===== src/rtl/led_status_pkg.sv =====
// Shared definitions for the multi-channel LED status indicator.
// Holds the mode encodings, the channel FSM state encoding and the pattern constants.
package led_status_pkg;

    localparam int PHASE_W   = 4;
    localparam int GAP_TICKS = 8;

    typedef enum logic [2:0] {
        MODE_OFF   = 3'd0,
        MODE_ON    = 3'd1,
        MODE_SLOW  = 3'd2,
        MODE_FAST  = 3'd3,
        MODE_BURST = 3'd4,
        MODE_FLASH = 3'd5
    } mode_e;

    typedef enum logic [1:0] {
        ST_IDLE = 2'd0,
        ST_ON   = 2'd1,
        ST_OFF  = 2'd2,
        ST_GAP  = 2'd3
    } chan_state_e;

    // State a channel FSM takes when its mode is (re)entered.
    function automatic chan_state_e entry_state(input logic [2:0] mode);
        if (mode == MODE_BURST) begin
            return ST_ON;
        end else begin
            return ST_IDLE;
        end
    endfunction

    // Number of blinks per burst; a programmed count of 0 means a single blink.
    function automatic logic [2:0] burst_len(input logic [2:0] cnt);
        if (cnt == 3'd0) begin
            return 3'd1;
        end else begin
            return cnt;
        end
    endfunction

endpackage


===== src/rtl/led_status_chan.sv =====
// One LED channel: mode/count (and duty) registers, the BURST/FLASH FSM and the LED output flop.
// Optional brightness gating is compiled in with LED_STATUS_PWM_EN.
module led_status_chan
    import led_status_pkg::*;
#(
    parameter int         FLASH_TICKS = 2,
    parameter logic [2:0] RST_MODE    = 3'd2
) (
    input  logic       clk_in,
    input  logic       rst_in,
    input  logic       tick_in,
    input  logic       slow_in,
    input  logic       fast_in,
    input  logic       event_in,
    input  logic       wr_in,
    input  logic [2:0] mode_in,
    input  logic [2:0] cnt_in,
`ifdef LED_STATUS_PWM_EN
    input  logic [3:0] duty_in,
    input  logic [3:0] pwm_cnt_in,
`endif
    output logic       led_out
);

    localparam int              CD_W    = $clog2(FLASH_TICKS + 1);
    localparam logic [CD_W-1:0] CD_LOAD = CD_W'(FLASH_TICKS);

    logic [2:0]      mode_q, mode_d;
    logic [2:0]      cnt_q, cnt_d;
    chan_state_e     state_q, state_d;
    logic [2:0]      blink_q, blink_d;
    logic [2:0]      gap_q, gap_d;
    logic [CD_W-1:0] cd_q, cd_d;
    logic            led_q, led_d;
    logic            pattern_s;
`ifdef LED_STATUS_PWM_EN
    logic [3:0]      duty_q, duty_d;
`endif

    // Next-state logic: a write reinitialises the channel and takes priority over tick and event.
    always_comb begin
        mode_d  = mode_q;
        cnt_d   = cnt_q;
        state_d = state_q;
        blink_d = blink_q;
        gap_d   = gap_q;
        cd_d    = cd_q;
`ifdef LED_STATUS_PWM_EN
        duty_d  = duty_q;
`endif
        if (wr_in) begin
            mode_d  = mode_in;
            cnt_d   = cnt_in;
            state_d = entry_state(mode_in);
            blink_d = 3'd0;
            gap_d   = 3'd0;
            cd_d    = '0;
`ifdef LED_STATUS_PWM_EN
            duty_d  = duty_in;
`endif
        end else begin
            case (mode_q)
                MODE_BURST: begin
                    if (tick_in) begin
                        case (state_q)
                            ST_ON: begin
                                if (({1'b0, blink_q} + 4'd1) >= {1'b0, burst_len(cnt_q)}) begin
                                    state_d = ST_GAP;
                                    blink_d = 3'd0;
                                    gap_d   = 3'd0;
                                end else begin
                                    state_d = ST_OFF;
                                    blink_d = blink_q + 3'd1;
                                end
                            end
                            ST_OFF: begin
                                state_d = ST_ON;
                            end
                            ST_GAP: begin
                                if (gap_q == 3'(GAP_TICKS - 1)) begin
                                    state_d = ST_ON;
                                    gap_d   = 3'd0;
                                end else begin
                                    gap_d = gap_q + 3'd1;
                                end
                            end
                            default: begin
                                state_d = ST_ON;
                            end
                        endcase
                    end else begin
                        state_d = state_q;
                    end
                end
                MODE_FLASH: begin
                    // An event reloads the countdown even when a tick would end ON.
                    if (event_in) begin
                        state_d = ST_ON;
                        cd_d    = CD_LOAD;
                    end else if (tick_in && (state_q == ST_ON)) begin
                        if (cd_q <= CD_W'(1)) begin
                            state_d = ST_IDLE;
                            cd_d    = '0;
                        end else begin
                            cd_d = cd_q - CD_W'(1);
                        end
                    end else begin
                        state_d = state_q;
                    end
                end
                default: begin
                    state_d = ST_IDLE;
                end
            endcase
        end
    end

    // Pattern selection from the current mode and state; the result is registered below.
    always_comb begin
        case (mode_q)
            MODE_OFF:   pattern_s = 1'b0;
            MODE_ON:    pattern_s = 1'b1;
            MODE_SLOW:  pattern_s = slow_in;
            MODE_FAST:  pattern_s = fast_in;
            MODE_BURST: pattern_s = (state_q == ST_ON);
            MODE_FLASH: pattern_s = (state_q == ST_ON);
            default:    pattern_s = 1'b0;
        endcase
`ifdef LED_STATUS_PWM_EN
        led_d = pattern_s & (pwm_cnt_in <= duty_q);
`else
        led_d = pattern_s;
`endif
    end

    // Channel registers with asynchronous reset into the reset mode's entry state.
    always_ff @(posedge clk_in or posedge rst_in) begin
        if (rst_in) begin
            mode_q  <= RST_MODE;
            cnt_q   <= 3'd1;
            state_q <= entry_state(RST_MODE);
            blink_q <= 3'd0;
            gap_q   <= 3'd0;
            cd_q    <= '0;
            led_q   <= 1'b0;
`ifdef LED_STATUS_PWM_EN
            duty_q  <= 4'd15;
`endif
        end else begin
            mode_q  <= mode_d;
            cnt_q   <= cnt_d;
            state_q <= state_d;
            blink_q <= blink_d;
            gap_q   <= gap_d;
            cd_q    <= cd_d;
            led_q   <= led_d;
`ifdef LED_STATUS_PWM_EN
            duty_q  <= duty_d;
`endif
        end
    end

    assign led_out = led_q;

endmodule


===== src/rtl/led_status_ctrl.sv =====
// Multi-channel LED status controller: shared prescaler, phase counter and channel array.
// Define LED_STATUS_PWM_EN to add per-channel brightness (cfg_duty_in and a shared PWM counter).
module led_status_ctrl
    import led_status_pkg::*;
#(
    parameter int CHANNELS    = 4,
    parameter int PRESCALE_W  = 22,
    parameter int RST_MODE    = 2,
    parameter int FLASH_TICKS = 2
) (
    input  logic                clk_in,
    input  logic                rst_in,
    input  logic                cfg_wr_in,
    input  logic [2:0]          cfg_ch_in,
    input  logic [2:0]          cfg_mode_in,
    input  logic [2:0]          cfg_cnt_in,
`ifdef LED_STATUS_PWM_EN
    input  logic [3:0]          cfg_duty_in,
`endif
    input  logic [CHANNELS-1:0] event_in,
    output logic                tick_out,
    output logic [CHANNELS-1:0] led_out
);

    logic [PRESCALE_W-1:0] presc_q, presc_d;
    logic [PHASE_W-1:0]    phase_q, phase_d;
    logic                  tick_s;
    logic [CHANNELS-1:0]   ch_wr_s;
`ifdef LED_STATUS_PWM_EN
    logic [3:0]            pwm_q, pwm_d;
`endif

    // The tick marks the cycle in which the prescaler is about to wrap to zero.
    assign tick_s   = (presc_q == {PRESCALE_W{1'b1}});
    assign tick_out = tick_s;

    // Free-running prescaler, tick-driven phase counter and per-clock PWM counter.
    always_comb begin
        presc_d = presc_q + PRESCALE_W'(1);
        if (tick_s) begin
            phase_d = phase_q + PHASE_W'(1);
        end else begin
            phase_d = phase_q;
        end
`ifdef LED_STATUS_PWM_EN
        pwm_d = pwm_q + 4'd1;
`endif
    end

    // Shared timebase registers.
    always_ff @(posedge clk_in or posedge rst_in) begin
        if (rst_in) begin
            presc_q <= '0;
            phase_q <= '0;
`ifdef LED_STATUS_PWM_EN
            pwm_q   <= 4'd0;
`endif
        end else begin
            presc_q <= presc_d;
            phase_q <= phase_d;
`ifdef LED_STATUS_PWM_EN
            pwm_q   <= pwm_d;
`endif
        end
    end

    // Write decode: channel numbers at or above CHANNELS match no instance and are dropped.
    for (genvar gi = 0; gi < CHANNELS; gi++) begin : g_chan
        assign ch_wr_s[gi] = cfg_wr_in && (cfg_ch_in == 3'(gi));

        led_status_chan #(
            .FLASH_TICKS (FLASH_TICKS),
            .RST_MODE    (3'(RST_MODE))
        ) u_chan (
            .clk_in     (clk_in),
            .rst_in     (rst_in),
            .tick_in    (tick_s),
            .slow_in    (phase_q[PHASE_W-1]),
            .fast_in    (phase_q[1]),
            .event_in   (event_in[gi]),
            .wr_in      (ch_wr_s[gi]),
            .mode_in    (cfg_mode_in),
            .cnt_in     (cfg_cnt_in),
`ifdef LED_STATUS_PWM_EN
            .duty_in    (cfg_duty_in),
            .pwm_cnt_in (pwm_q),
`endif
            .led_out    (led_out[gi])
        );
    end

endmodule


===== config.mk =====
export PLATFORM = ihp-sg13g2
export DESIGN_NAME = led_status_ctrl
export DESIGN_NICKNAME = d
export VERILOG_FILES = /design/src/rtl/led_status_pkg.sv /design/src/rtl/led_status_chan.sv /design/src/rtl/led_status_ctrl.sv
export SDC_FILE = /design/constraint.sdc
export NUM_CORES = 1
export LEC_CHECK = 0
export ABC_AREA = 1
export BUFFER_PORTS_ARGS = -buffer_cell sg13g2_buf_2
export CAP_MARGIN = 10
export CORE_MARGIN = 25
export CORE_UTILIZATION = 45
export CTS_CLUSTER_SIZE = 6
export DETAILED_ROUTE_END_ITERATION = 6
export SYNTH_ARGS = -nofsm -noshare
export SYNTH_HDL_FRONTEND = slang
export SYNTH_SLANG_ARGS = --single-unit
export TNS_END_PERCENT = 5

===== constraint.sdc =====
create_clock -name clk_in -period 2.95 [get_ports clk_in]
set_input_delay 0.295 -clock clk_in [delete_from_list [all_inputs] [get_ports clk_in]]
set_output_delay 0.295 -clock clk_in [all_outputs]
set_load 0.1 [all_outputs]

Yosys cells after proc, flatten, opt, wreduce, memory -nomap -nowiden
Cells that the tools add are included.
{"block": "word_totals", "regBits": 94, "in_bits": 16, "output_inout_bits": 5, "wordCells": 295}
{"block": "op_classes", "n_addsub": 18, "order_cmp": 8, "n_eq_ne": 57, "muxes": 125, "reduce_logical": 57}
{"operator": "3-bit two-way mux", "n": 60}
{"operator": "2-bit two-way mux", "n": 44}
{"operator": "4-bit by 2-bit inequality test with 1-bit output (second input constant)", "n": 12}
{"operator": "3-bit == test (second input constant)", "n": 13}
{"operator": "2-bit one-hot mux with 2 select lines", "n": 8}
{"operator": "4-bit AND reduction", "n": 8}
{"operator": "2-bit nonzero test", "n": 16}
{"operator": "3-bit by 2-bit == test with 1-bit output (second input constant)", "n": 10}
{"operator": "3-bit by 1-bit adder with 3-bit output (second input constant)", "n": 8}
{"operator": "3-bit one-hot mux with 2 select lines", "n": 4}
{"operator": "3-bit nonzero test", "n": 8}
{"operator": "22-bit by 1-bit adder with 22-bit output (second input constant)", "n": 1}
{"operator": "22-bit == test (second input constant)", "n": 1}
{"operator": "3-bit by 1-bit adder with 4-bit output (second input constant)", "n": 4}
{"operator": "4-bit by 3-bit >= comparator with 1-bit output", "n": 4}
{"operator": "1-bit one-hot mux with 4 select lines", "n": 4}
{"operator": "3-bit by 1-bit == test with 1-bit output (second input constant)", "n": 5}
{"operator": "3-bit logical NOT", "n": 5}
{"operator": "3-bit by 1-bit inequality test with 1-bit output (second input constant)", "n": 5}
{"operator": "3-bit AND reduction", "n": 4}
{"operator": "3-bit by 2-bit inequality test with 1-bit output (second input constant)", "n": 3}
{"operator": "2-bit by 1-bit == test with 1-bit output (second input constant)", "n": 4}
{"operator": "2-bit == test (second input constant)", "n": 4}
{"operator": "2-bit by 1-bit <= comparator with 1-bit output (second input constant)", "n": 4}
{"operator": "6 further kinds", "n": 26}

Logic depth before layout (Yosys ltp)
Gate-level depths: netlist (run 1).
{"block": "logic_depth", "word_depth": 12, "depth_mapped": 17, "mapped_depth_nobuf": 16}

Hierarchy
From an unflattened synthesis (run 1), not the netlist that was laid out.
{"block": "unflattened", "cells_unflattened": 587, "hier_area_um2": 8950.4}
{"mod": "led_status_chan (g_chan[0].u_chan ...)", "instances": 3, "cells_each": 120, "area_each_um2": 1730.9, "seq_area_each_um2": 832.8}
{"mod": "led_status_ctrl", "instances": 1, "cells_each": 109, "area_each_um2": 2068.4, "seq_area_each_um2": 1273.7}
{"mod": "led_status_chan (g_chan[2].u_chan)", "instances": 1, "cells_each": 118, "area_each_um2": 1689.2, "seq_area_each_um2": 832.8}

Worst setup path before layout (run 1)
OpenSTA, ideal clock, no wires.
{"block": "synth_timing", "kind": "register -> register", "start": "reg presc_q[0]", "end": "reg g_chan[2].u_chan.cd_q[0]", "setup_time_ns": 0.122, "t_arrival_ns": 2.101, "t_required_ns": 2.828, "setup_slack_ns": 0.727, "stages_incl_launch_ff": 15, "path_buffers": 1, "synth_period_minus_slack_ns": 2.223, "cell_sequence": "dfrbpq_1 nand2_2 nor3_2 nand4_1 nor3_2 nand4_1 nor3_2 nand3_1 nor3_2 nand3_1 nor3_2 buf_2 nand3_1 nand2_1 mux2_1"}
{"block": "synth_via", "elab_chain_cells": 4}
{"element": "start: declaration", "line": "led_status_ctrl.sv:25", "rtl": "logic [PRESCALE_W-1:0] presc_q, presc_d;"}
{"element": "start signal: assignment", "line": "led_status_ctrl.sv:59", "rtl": "presc_q <= presc_d;"}
{"element": "22-bit == test", "line": "led_status_ctrl.sv:34", "rtl": "assign tick_s = (presc_q == {PRESCALE_W{1'b1}});"}
{"element": "via tick_out", "line": "led_status_ctrl.sv:21", "rtl": "output logic tick_out,"}
{"element": "1-bit logical AND", "line": "led_status_chan.sv:100", "rtl": "end else if (tick_in && (state_q == ST_ON)) begin"}
{"element": "3-bit nonzero test (no source line)"}
{"element": "2-bit AND reduction (no source line)"}
{"element": "end signal: assignment", "line": "led_status_chan.sv:144", "rtl": "cd_q <= '0;"}
{"element": "end signal: assignment", "line": "led_status_chan.sv:155", "rtl": "cd_q <= cd_d;"}
{"element": "end: declaration", "line": "led_status_chan.sv:33", "rtl": "logic [CD_W-1:0] cd_q, cd_d;"}
The timed path passes the listed nets, and every way through them passes these cells.
A chain may end at the register's enable or synchronous reset.

Final worst setup path (run 1)
{"block": "layout_timing", "start": "reg presc_q[0]", "end": "out tick_out"}
{"block": "layout_via", "elab_chain_cells": 1}
{"element": "22-bit == test", "line": "led_status_ctrl.sv:34"}
{"element": "end: declaration", "line": "led_status_ctrl.sv:21"}
Every way passes these cells.

==> results of run 1 <==
per-layer routing:
metal | track usage (%) | share of wire [%]
Metal3 | 8.656 | 44
Metal4 | 0.07423 | 2.0
Metal2 | 13.36 | 54
Metal5 | 0 | 0
layout make-up:
type                    count  share of cell area, %
inverters                  80                  4.675
flip-flops and latches     94                  49.23
clock inverters             2                 0.1164
multi-input cells         387                  37.61
repair buffers             47                  4.171
clock buffers              17                  4.190
metrics by stage:
| step | setup WS (ps) | cells |
|---|---|---|
| 2_1_floorplan | 727.5 | 576 |
| 3_3_place_gp | 632.2 | 608 |
| 3_5_place_dp | 517.7 | 608 |
| 4_1_cts | 182.3 | 627 |
| 5_1_grt | 23.06 | 627 |
| 6_report | 294.3 | 627 |
cell usage in the layout (no fill, tap or decap):
cell,count
mux2_1,3
xnor2_1,12
dfrbpq_1,94
nor2b_1,4
nor2_1,43
and3_1,1
nor2b_2,1
o21ai_1,68
a21oi_1,28
a21oi_2,1
and2_1,5
inv_2,1
nand2b_1,10
nand3_1,47
xor2_1,8
nand4_1,9
buf_4,3
buf_2,19
nor4_1,1
a22oi_1,6
inv_1,81
a21o_1,3
nor3_1,18
or2_1,1
nand2_2,3
nand3b_1,5
nor3_2,8
nand2_1,102
buf_1,26
buf_8,16
sequential cells by signal, indices dropped and copies added, names as in the netlist:
register	flops
g_chan.u_chan.blink_q	12
g_chan.u_chan.cd_q	8
g_chan.u_chan.cnt_q	12
g_chan.u_chan.gap_q	12
g_chan.u_chan.led_out	4
g_chan.u_chan.mode_q	12
g_chan.u_chan.state_q	8
phase_q	4
presc_q	22
final timing paths:
check | cells past startpoint | to | slack (ps)
min in group asynchronous | 2 | g_chan[1].u_chan.gap_q[1] | 310
setup / recovery | 12 | tick_out | 290
hold / removal | 2 | g_chan[0].u_chan.mode_q[1] | 130
hold reg to reg | 1 | presc_q[13] | 280
setup reg to reg | 18 | g_chan[3].u_chan.state_q[0] | 540
max in group asynchronous | 5 | g_chan[2].u_chan.blink_q[2] | 1890
cell families (layout without fill, tap and decap cells):
logic type,after synthesis,count (layout),share of synthesized area [%]
DFF,94,94,53.01
xor gates and xnor gates,20,20,3.342
buffers and inverters,95,146,6.496
AOI/OAI and AO/OA,106,106,11.38
and+or+nand+nor,258,258,25.15
muxes,3,3,0.6266
what timing repair did:
| action | in CTS | in global routing |
|---|---|---|
| endpoints found under the setup margin | 0 | 1 |
| resized for setup | 0 | 1 |
| hold endpoints to repair | 0 | 0 |
| setup buffers | 0 | 0 |
power groups by stage:
stage	clock network (mW)	logic, mW	registers [mW]
global route	0.786	0.347	1.98
floorplan	0	0.242	1.97
global placement	0	0.299	1.98
detailed placement	0	0.310	1.98
CTS	0.741	0.310	1.96
finish	0.721	0.309	1.97
==> impl_metrics.ini, run 1 <==
[die]
n_tap_cell = 0
rows = 36
die_h_microns = 188.9
die_area_sq_um = 35700
core_area_sq_um = 18810
start_util_pct = 46.18
die_w_microns = 188.9
ios = 21

[setup_path]
startpoint_type = register
worst-path-max-fanout = 8
startpoint = presc_q[0]
path_buf_inv = 2
required_ps = 2650
worst_path_most_repeated_cell = nor3_2
crit_arrival_ps = 2360
timing.rr.start = presc_q[0]
crit_chain = nand2_2, nor3_2, nand4_1, nor3_2, nand4_1, nor3_2, nand3_1, nor3_2, nand3_1, nor3_2, buf_4, buf_4
crit_slowest_cell = dfrbpq_1
endpoint_kind = primary output
critical_path.top_delay_family = simple AND/OR/NAND/NOR gates
critical-path-max-stage-delay_ps = 220
criticalPathCategory = register to primary output

[sta]
fanout_violations = 1
finClkSkew_ps = 2.892
hold_viol = 0
drv_slew = 0
fin_tns_setup_ps = 0
max-slew-margin-rel_pct = 78.66
setup_viol = 0
rsz0062_at_grt = false
holdWs_ps = 130.0
tightest_slew_ps = 535.0
fin_crit_ps = 2656
fmax_mhz = 376.6
post-route-period-util_pct = 90.02

[run_status]
status = complete, but fails checks
violations = max-fanout violations

[detailed_routing]
drt_iter0_drc = 230
drc_errors = 0
wl_metal4_microns = 276
vias_per_cell = 6.134
num_vias = 3846
drtAntennaViolNets = 0
post_drt_wl_per_cell_microns = 22.15
drt-metal2-wl_microns = 7483
route.metal3.wl_microns = 6126
drt_first_pass_iters = 4
drt_wl_total_microns = 13890

[synth]
yosysWarnings = 1
synth_seq_cells = 94
ys.flop_type = dfrbpq_1
avgSynthCellArea_sq_um = 15.08
netlist_instances = 576
syn_nets = 592
ys_seq_area_share_pct = 53.01
synth_top_area_share_pct = 53.01
synthTopCellsByArea = dfrbpq_1 (53%), nand2_1 (8.5%), o21ai_1 (7.1%), inv_1 (5.0%), nand3_1 (4.9%)
synth_cell_type_count = 29
synthTopCellsByCount = nand2_1 (102), dfrbpq_1 (94), inv_1 (79)
synth_top_area_cell = dfrbpq_1
netlist_area_sq_um = 8687
synth_most_common_cell = nand2_1

[clocking]
h-tree-depth = 4
numCtsBuffers = 17
root_buffer = buf_4
clk_pin_slew_ps = 40
cts_tree = done
ctsLongestPathBuffers = 2
clock_sinks = 94
holdBufCountCts = 0
clk_latency_ps = 330

[pwr]
p_seq_share_pct = 65.6
p_sw_share_pct = 19.35
combPwrFrac_pct = 10.3
p_int_mw = 2.414
p_sw_mw = 0.5794
power_mw = 2.994
power_density_nw_per_um2 = 320.1
ir_drop_uv = 5263
pwr-share-clk_pct = 24.1
p_leak_nw = 635.8

[finish]
fin_nets = 643
num_antenna_cells = 0
fin_util_pct = 49.72
fill_cells = 1074
syn_to_final_growth_pct = 7.665
drive_gt1_share_pct = 8.293
ff_latch_area_sq_um = 4605
multiInputGateArea_sq_um = 3518
fin_area_sq_um = 9353

[placement]
gp_congestion = 0.4840
dp_hpwl_microns = 10680
place_area_sq_um = 8945
portBuffers = 20

[global_routing]
grt_pass1_wl_microns = 23020
grt_use_total_pct = 5.395
grt_pass1_vias = 3884
grt-ovfl-total = 0
grt_max_degree = 17
antenna_found_initial = 0

[flow_run]
max-cap-violations = 0

[min_path]
hp-start = cfg_mode_in[1]
min_path_type = primary input to register
Power figures use the tool's default switching activity.
==> inputs of run 2 (changes only) <==
--- a/config.mk
+++ b/config.mk
@@ -12,6 +12,7 @@
 export CORE_UTILIZATION = 45
 export CTS_CLUSTER_SIZE = 6
 export DETAILED_ROUTE_END_ITERATION = 6
+export RECOVER_POWER = 25
 export SYNTH_ARGS = -nofsm -noshare
 export SYNTH_HDL_FRONTEND = slang
 export SYNTH_SLANG_ARGS = --single-unit
==> impl_metrics.ini, run 2 (synthesized netlist as in run 1, its figures left out) <==
[finish]
final_cell_mix = nand2_1 (102), dfrbpq_1 (94), inv_1 (81)
fill_cells = 1076
syn_to_final_growth_pct = 7.561
drive_gt1_share_pct = 7.974
largest_register_ffs = 22
num_antenna_cells = 0
regMostFlops = presc_q
fin_area_sq_um = 9344
fin_nets = 643
final_common_cell = nand2_1
fin_util_pct = 49.67

[detailed_routing]
drc_errors = 0
num_vias = 3838
drtAntennaViolNets = 0
drt_wl_total_microns = 13900
post_drt_wl_per_cell_microns = 22.16
drt_iter0_drc = 230
drt_first_pass_iters = 4
vias_per_cell = 6.121

[sta]
drv_slew = 0
post-route-period-util_pct = 90.01
fin_crit_ps = 2655
setup_viol = 0
fmax_mhz = 376.6
fin_tns_setup_ps = 0
finClkSkew_ps = 2.812
tightest_slew_ps = 534.8
hold_viol = 0
max-slew-margin-rel_pct = 78.67
rsz0062_at_grt = false
fanout_violations = 1

[global_routing]
use_metal2_pct = 13.36
grtUsagemetal4_pct = 0.07423
grt_use_total_pct = 5.395
grt_use_metal3_pct = 8.656
busiest_layer = Metal2
grt-ovfl-total = 0
antenna_found_initial = 0
grt_pass1_vias = 3884
grt_max_degree = 17
grt_pass1_wl_microns = 23020

[run_status]
status = complete, but fails checks
violations = max-fanout violations

[die]
start_util_pct = 46.18
core_area_sq_um = 18810
die_w_microns = 188.9
die_h_microns = 188.9
rows = 36
ios = 21
n_tap_cell = 0
die_area_sq_um = 35700

[setup_path]
worst_path_most_repeated_cell = nor3_2
crit_slowest_cell = dfrbpq_1
startpoint_type = register
path_buf_inv = 2
critical-path-max-stage-delay_ps = 220
criticalPathCategory = register to primary output
critical_path.top_delay_family = simple AND/OR/NAND/NOR gates
worst-path-max-fanout = 8
crit_chain = nand2_2, nor3_2, nand4_1, nor3_2, nand4_1, nor3_2, nand3_1, nor3_2, nand3_1, nor3_2, buf_4, buf_4
crit_arrival_ps = 2360
required_ps = 2650
endpoint_kind = primary output

[clocking]
numCtsBuffers = 17
clk_pin_slew_ps = 40
clock_sinks = 94
root_buffer = buf_4
post_cts_resized = 0
h-tree-depth = 4
ctsLongestPathBuffers = 2
clk_latency_ps = 330
cts_tree = done
postCtsSetupRepairBufs = 0
holdBufCountCts = 0

[min_path]
min_path_type = primary input to register

[placement]
dp_hpwl_microns = 10680
place_area_sq_um = 8945
portBuffers = 20
gp_congestion = 0.4840

[pwr]
p_leak_nw = 636.1
power_density_nw_per_um2 = 320.5
ir_drop_uv = 5287

[flow_run]
max-cap-violations = 0
## run 2: changes by cell type in the layout (fill, tap and decap cells not counted)
| cell | change |
|---|---|
| buf_1 | +1 |
| buf_2 | -1 |
| nor3_1 | +1 |
| nor3_2 | -1 |
## run 2: routing by layer
metal | wire length (microns) | vias to the layer above
Metal1 | - | 2061
Metal5 | 0 | -
Metal4 | 203 | 0
Metal2 | 7572 | 1740
Metal3 | 6120 | 37
## run 2: power by group
group,switching (mW),internal [mW],total (mW)
Combinational,0.205,0.103,0.309
Clock,0.309,0.411,0.721
Sequential,0.0651,1.90,1.97
## run 2: through the flow
stage               instances  power, mW  setup slack, ps  hold slack (ps)
floorplan                 576      2.211            727.5            256.0
global placement          608      2.277            632.2            267.6
detailed placement        608      2.292            517.7            273.0
CTS                       627      3.016            182.3            124.1
global route              627      3.109            23.06            115.7
finish                    627      2.995            294.7            129.9
## run 2: worst paths after layout
| path | cells past startpoint | slack (ps) | end | from |
|---|---|---|---|---|
| worst max-delay path | 12 | 290 | tick_out | presc_q[0] |
| worst min-delay path | 2 | 130 | g_chan[0].u_chan.mode_q[1] | cfg_mode_in[1] |
| worst max register to register | 14 | 540 | g_chan[2].u_chan.blink_q[1] | presc_q[0] |
| worst min register to register | 1 | 280 | presc_q[13] | presc_q[13] |
| max in group asynchronous | 5 | 1890 | g_chan[2].u_chan.blink_q[2] | rst_in |
| min in group asynchronous | 2 | 310 | g_chan[1].u_chan.gap_q[1] | rst_in |
## run 2: cell type report
type | instances | area, sq um | area share, %
flip-flops and latches | 94 | 4605 | 49.28
multi-input cells | 387 | 3511 | 37.57
inverters | 80 | 437.3 | 4.680
clock buffers | 17 | 391.9 | 4.194
repair buffers | 47 | 388.3 | 4.155
clock inverters | 2 | 10.89 | 0.1165
==> inputs of run 3 (changes only) <==
--- a/config.mk
+++ b/config.mk
@@ -12,6 +12,7 @@
 export CORE_UTILIZATION = 45
 export CTS_CLUSTER_SIZE = 6
 export DETAILED_ROUTE_END_ITERATION = 6
+export PLACE_DENSITY = 0.67
 export RECOVER_POWER = 25
 export SYNTH_ARGS = -nofsm -noshare
 export SYNTH_HDL_FRONTEND = slang
==> impl_metrics.ini, run 3 (synthesized netlist as in run 1, its figures left out) <==
[placement]
dp_hpwl_microns = 10490
gp_congestion = 0.4843
portBuffers = 20

[die]
start_util_pct = 46.18
rows = 36
die_w_microns = 188.9
die_h_microns = 188.9
ios = 21
die_area_sq_um = 35700
n_tap_cell = 0
core_area_sq_um = 18810

[sta]
finClkSkew_ps = 5.462
post-route-period-util_pct = 90.50
holdWs_ps = 133.3
setup_viol = 0
tightest_slew_ps = 555.1
fmax_mhz = 374.6
hold_viol = 0
rsz0062_at_grt = false
fanout_violations = 1
fin_crit_ps = 2670
fin_tns_setup_ps = 0
drv_slew = 0
max-slew-margin-rel_pct = 77.86

[finish]
fin_util_pct = 49.73
final_common_cell = nand2_1
largest_register_ffs = 22
fin_nets = 646
final_cell_mix = nand2_1 (102), dfrbpq_1 (94), inv_1 (81)
drive_gt1_share_pct = 7.937
num_antenna_cells = 0
regMostFlops = presc_q
syn_to_final_growth_pct = 7.686
fill_cells = 1099

[detailed_routing]
num_vias = 3859
drt-metal2-wl_microns = 7268
drtAntennaViolNets = 0
vias_per_cell = 6.125
drc_errors = 0
wl_metal4_microns = 269
drt_wl_total_microns = 13840
drt_iter0_drc = 195
drt_first_pass_iters = 4
post_drt_wl_per_cell_microns = 21.96
route.metal3.wl_microns = 6297

[setup_path]
crit_arrival_ps = 2370
required_ps = 2650
startpoint_type = register
endpoint_kind = primary output
criticalPathCategory = register to primary output
worst-path-max-fanout = 5

[global_routing]
antenna_found_initial = 0
grt_pass1_wl_microns = 22510
grt_pass1_vias = 3776
grt_use_total_pct = 5.291
grt_max_degree = 17
grt-ovfl-total = 0

[clocking]
postCtsSetupRepairBufs = 0
numCtsBuffers = 17
root_buffer = buf_4
cts_tree = done
clk_pin_slew_ps = 40
ctsLongestPathBuffers = 2
clk_latency_ps = 330
holdBufCountCts = 0
h-tree-depth = 4
clock_sinks = 94
post_cts_resized = 0

[pwr]
ir_drop_uv = 2973
power_mw = 2.990
power_density_nw_per_um2 = 319.6
p_leak_nw = 630.5

[run_status]
status = complete, but fails checks
violations = max-fanout violations

[min_path]
min_path_type = primary input to register

[flow_run]
max-cap-violations = 0
[run 3: changes by cell type in the layout (fill, tap and decap cells not counted)]
cell / change
buf_2: +2
buf_4: -2
buf_1: +3
[run 3: critical path, cell delays in order (launching register included)]
cell      delay, ps
dfrbpq_1        220
nand2_2          80
nor3_2          100
nand4_1         220
nor3_2          130
nand4_1         210
nor3_2          120
nand3_1         180
nor3_2          120
nand3_1         170
nor3_2          220
buf_2           280
[run 3: layout make-up]
type | instances | area [sq um] | share of cell area [%]
flip-flops and latches | 94 | 4605 | 49.22
clock inverters | 2 | 10.89 | 0.1164
repair buffers | 50 | 399.2 | 4.267
clock buffers | 17 | 391.9 | 4.189
inverters | 80 | 437.3 | 4.674
multi-input cells | 387 | 3511 | 37.53
[run 3: path summary, 6_finish.rpt]
check / from / end / slack, ps / depth (start not counted)
min in group asynchronous: rst_in / g_chan[3].u_chan.state_q[0] / 310 / 2
worst min-delay path: cfg_cnt_in[2] / g_chan[1].u_chan.cnt_q[2] / 130 / 3
max in group asynchronous: rst_in / g_chan[2].u_chan.cnt_q[1] / 1730 / 6
worst min register to register: presc_q[8] / presc_q[8] / 280 / 1
worst max-delay path: presc_q[0] / tick_out / 280 / 11
worst max register to register: presc_q[0] / g_chan[3].u_chan.gap_q[2] / 460 / 13
[run 3: report_power, final]
part | internal [mW] | switching (mW) | total, mW
combinational | 0.104 | 0.203 | 0.307
sequential | 1.90 | 0.0658 | 1.97
clock | 0.411 | 0.306 | 0.717
total | 2.41 | 0.575 | 2.99
[run 3: through the flow]
stage	instance area [sq um]	cells	worst slack, ps
after global routing	9355	630	33.78
after global placement	8949	609	531.3
final	9355	630	280.2
after CTS	9351	628	146.1
after detailed placement	8949	609	395.7
after floorplan	8687	576	727.5
[run 3: metal layers]
layer / part of all wire (%) / up-vias / GRT usage [%]
Metal3: 46 / 65 / 9.002
Metal2: 53 / 1721 / 12.52
Metal4: 1.9 / 2 / 0
Metal5: 0.0072 / - / 0
Metal1: - / 2071 / -
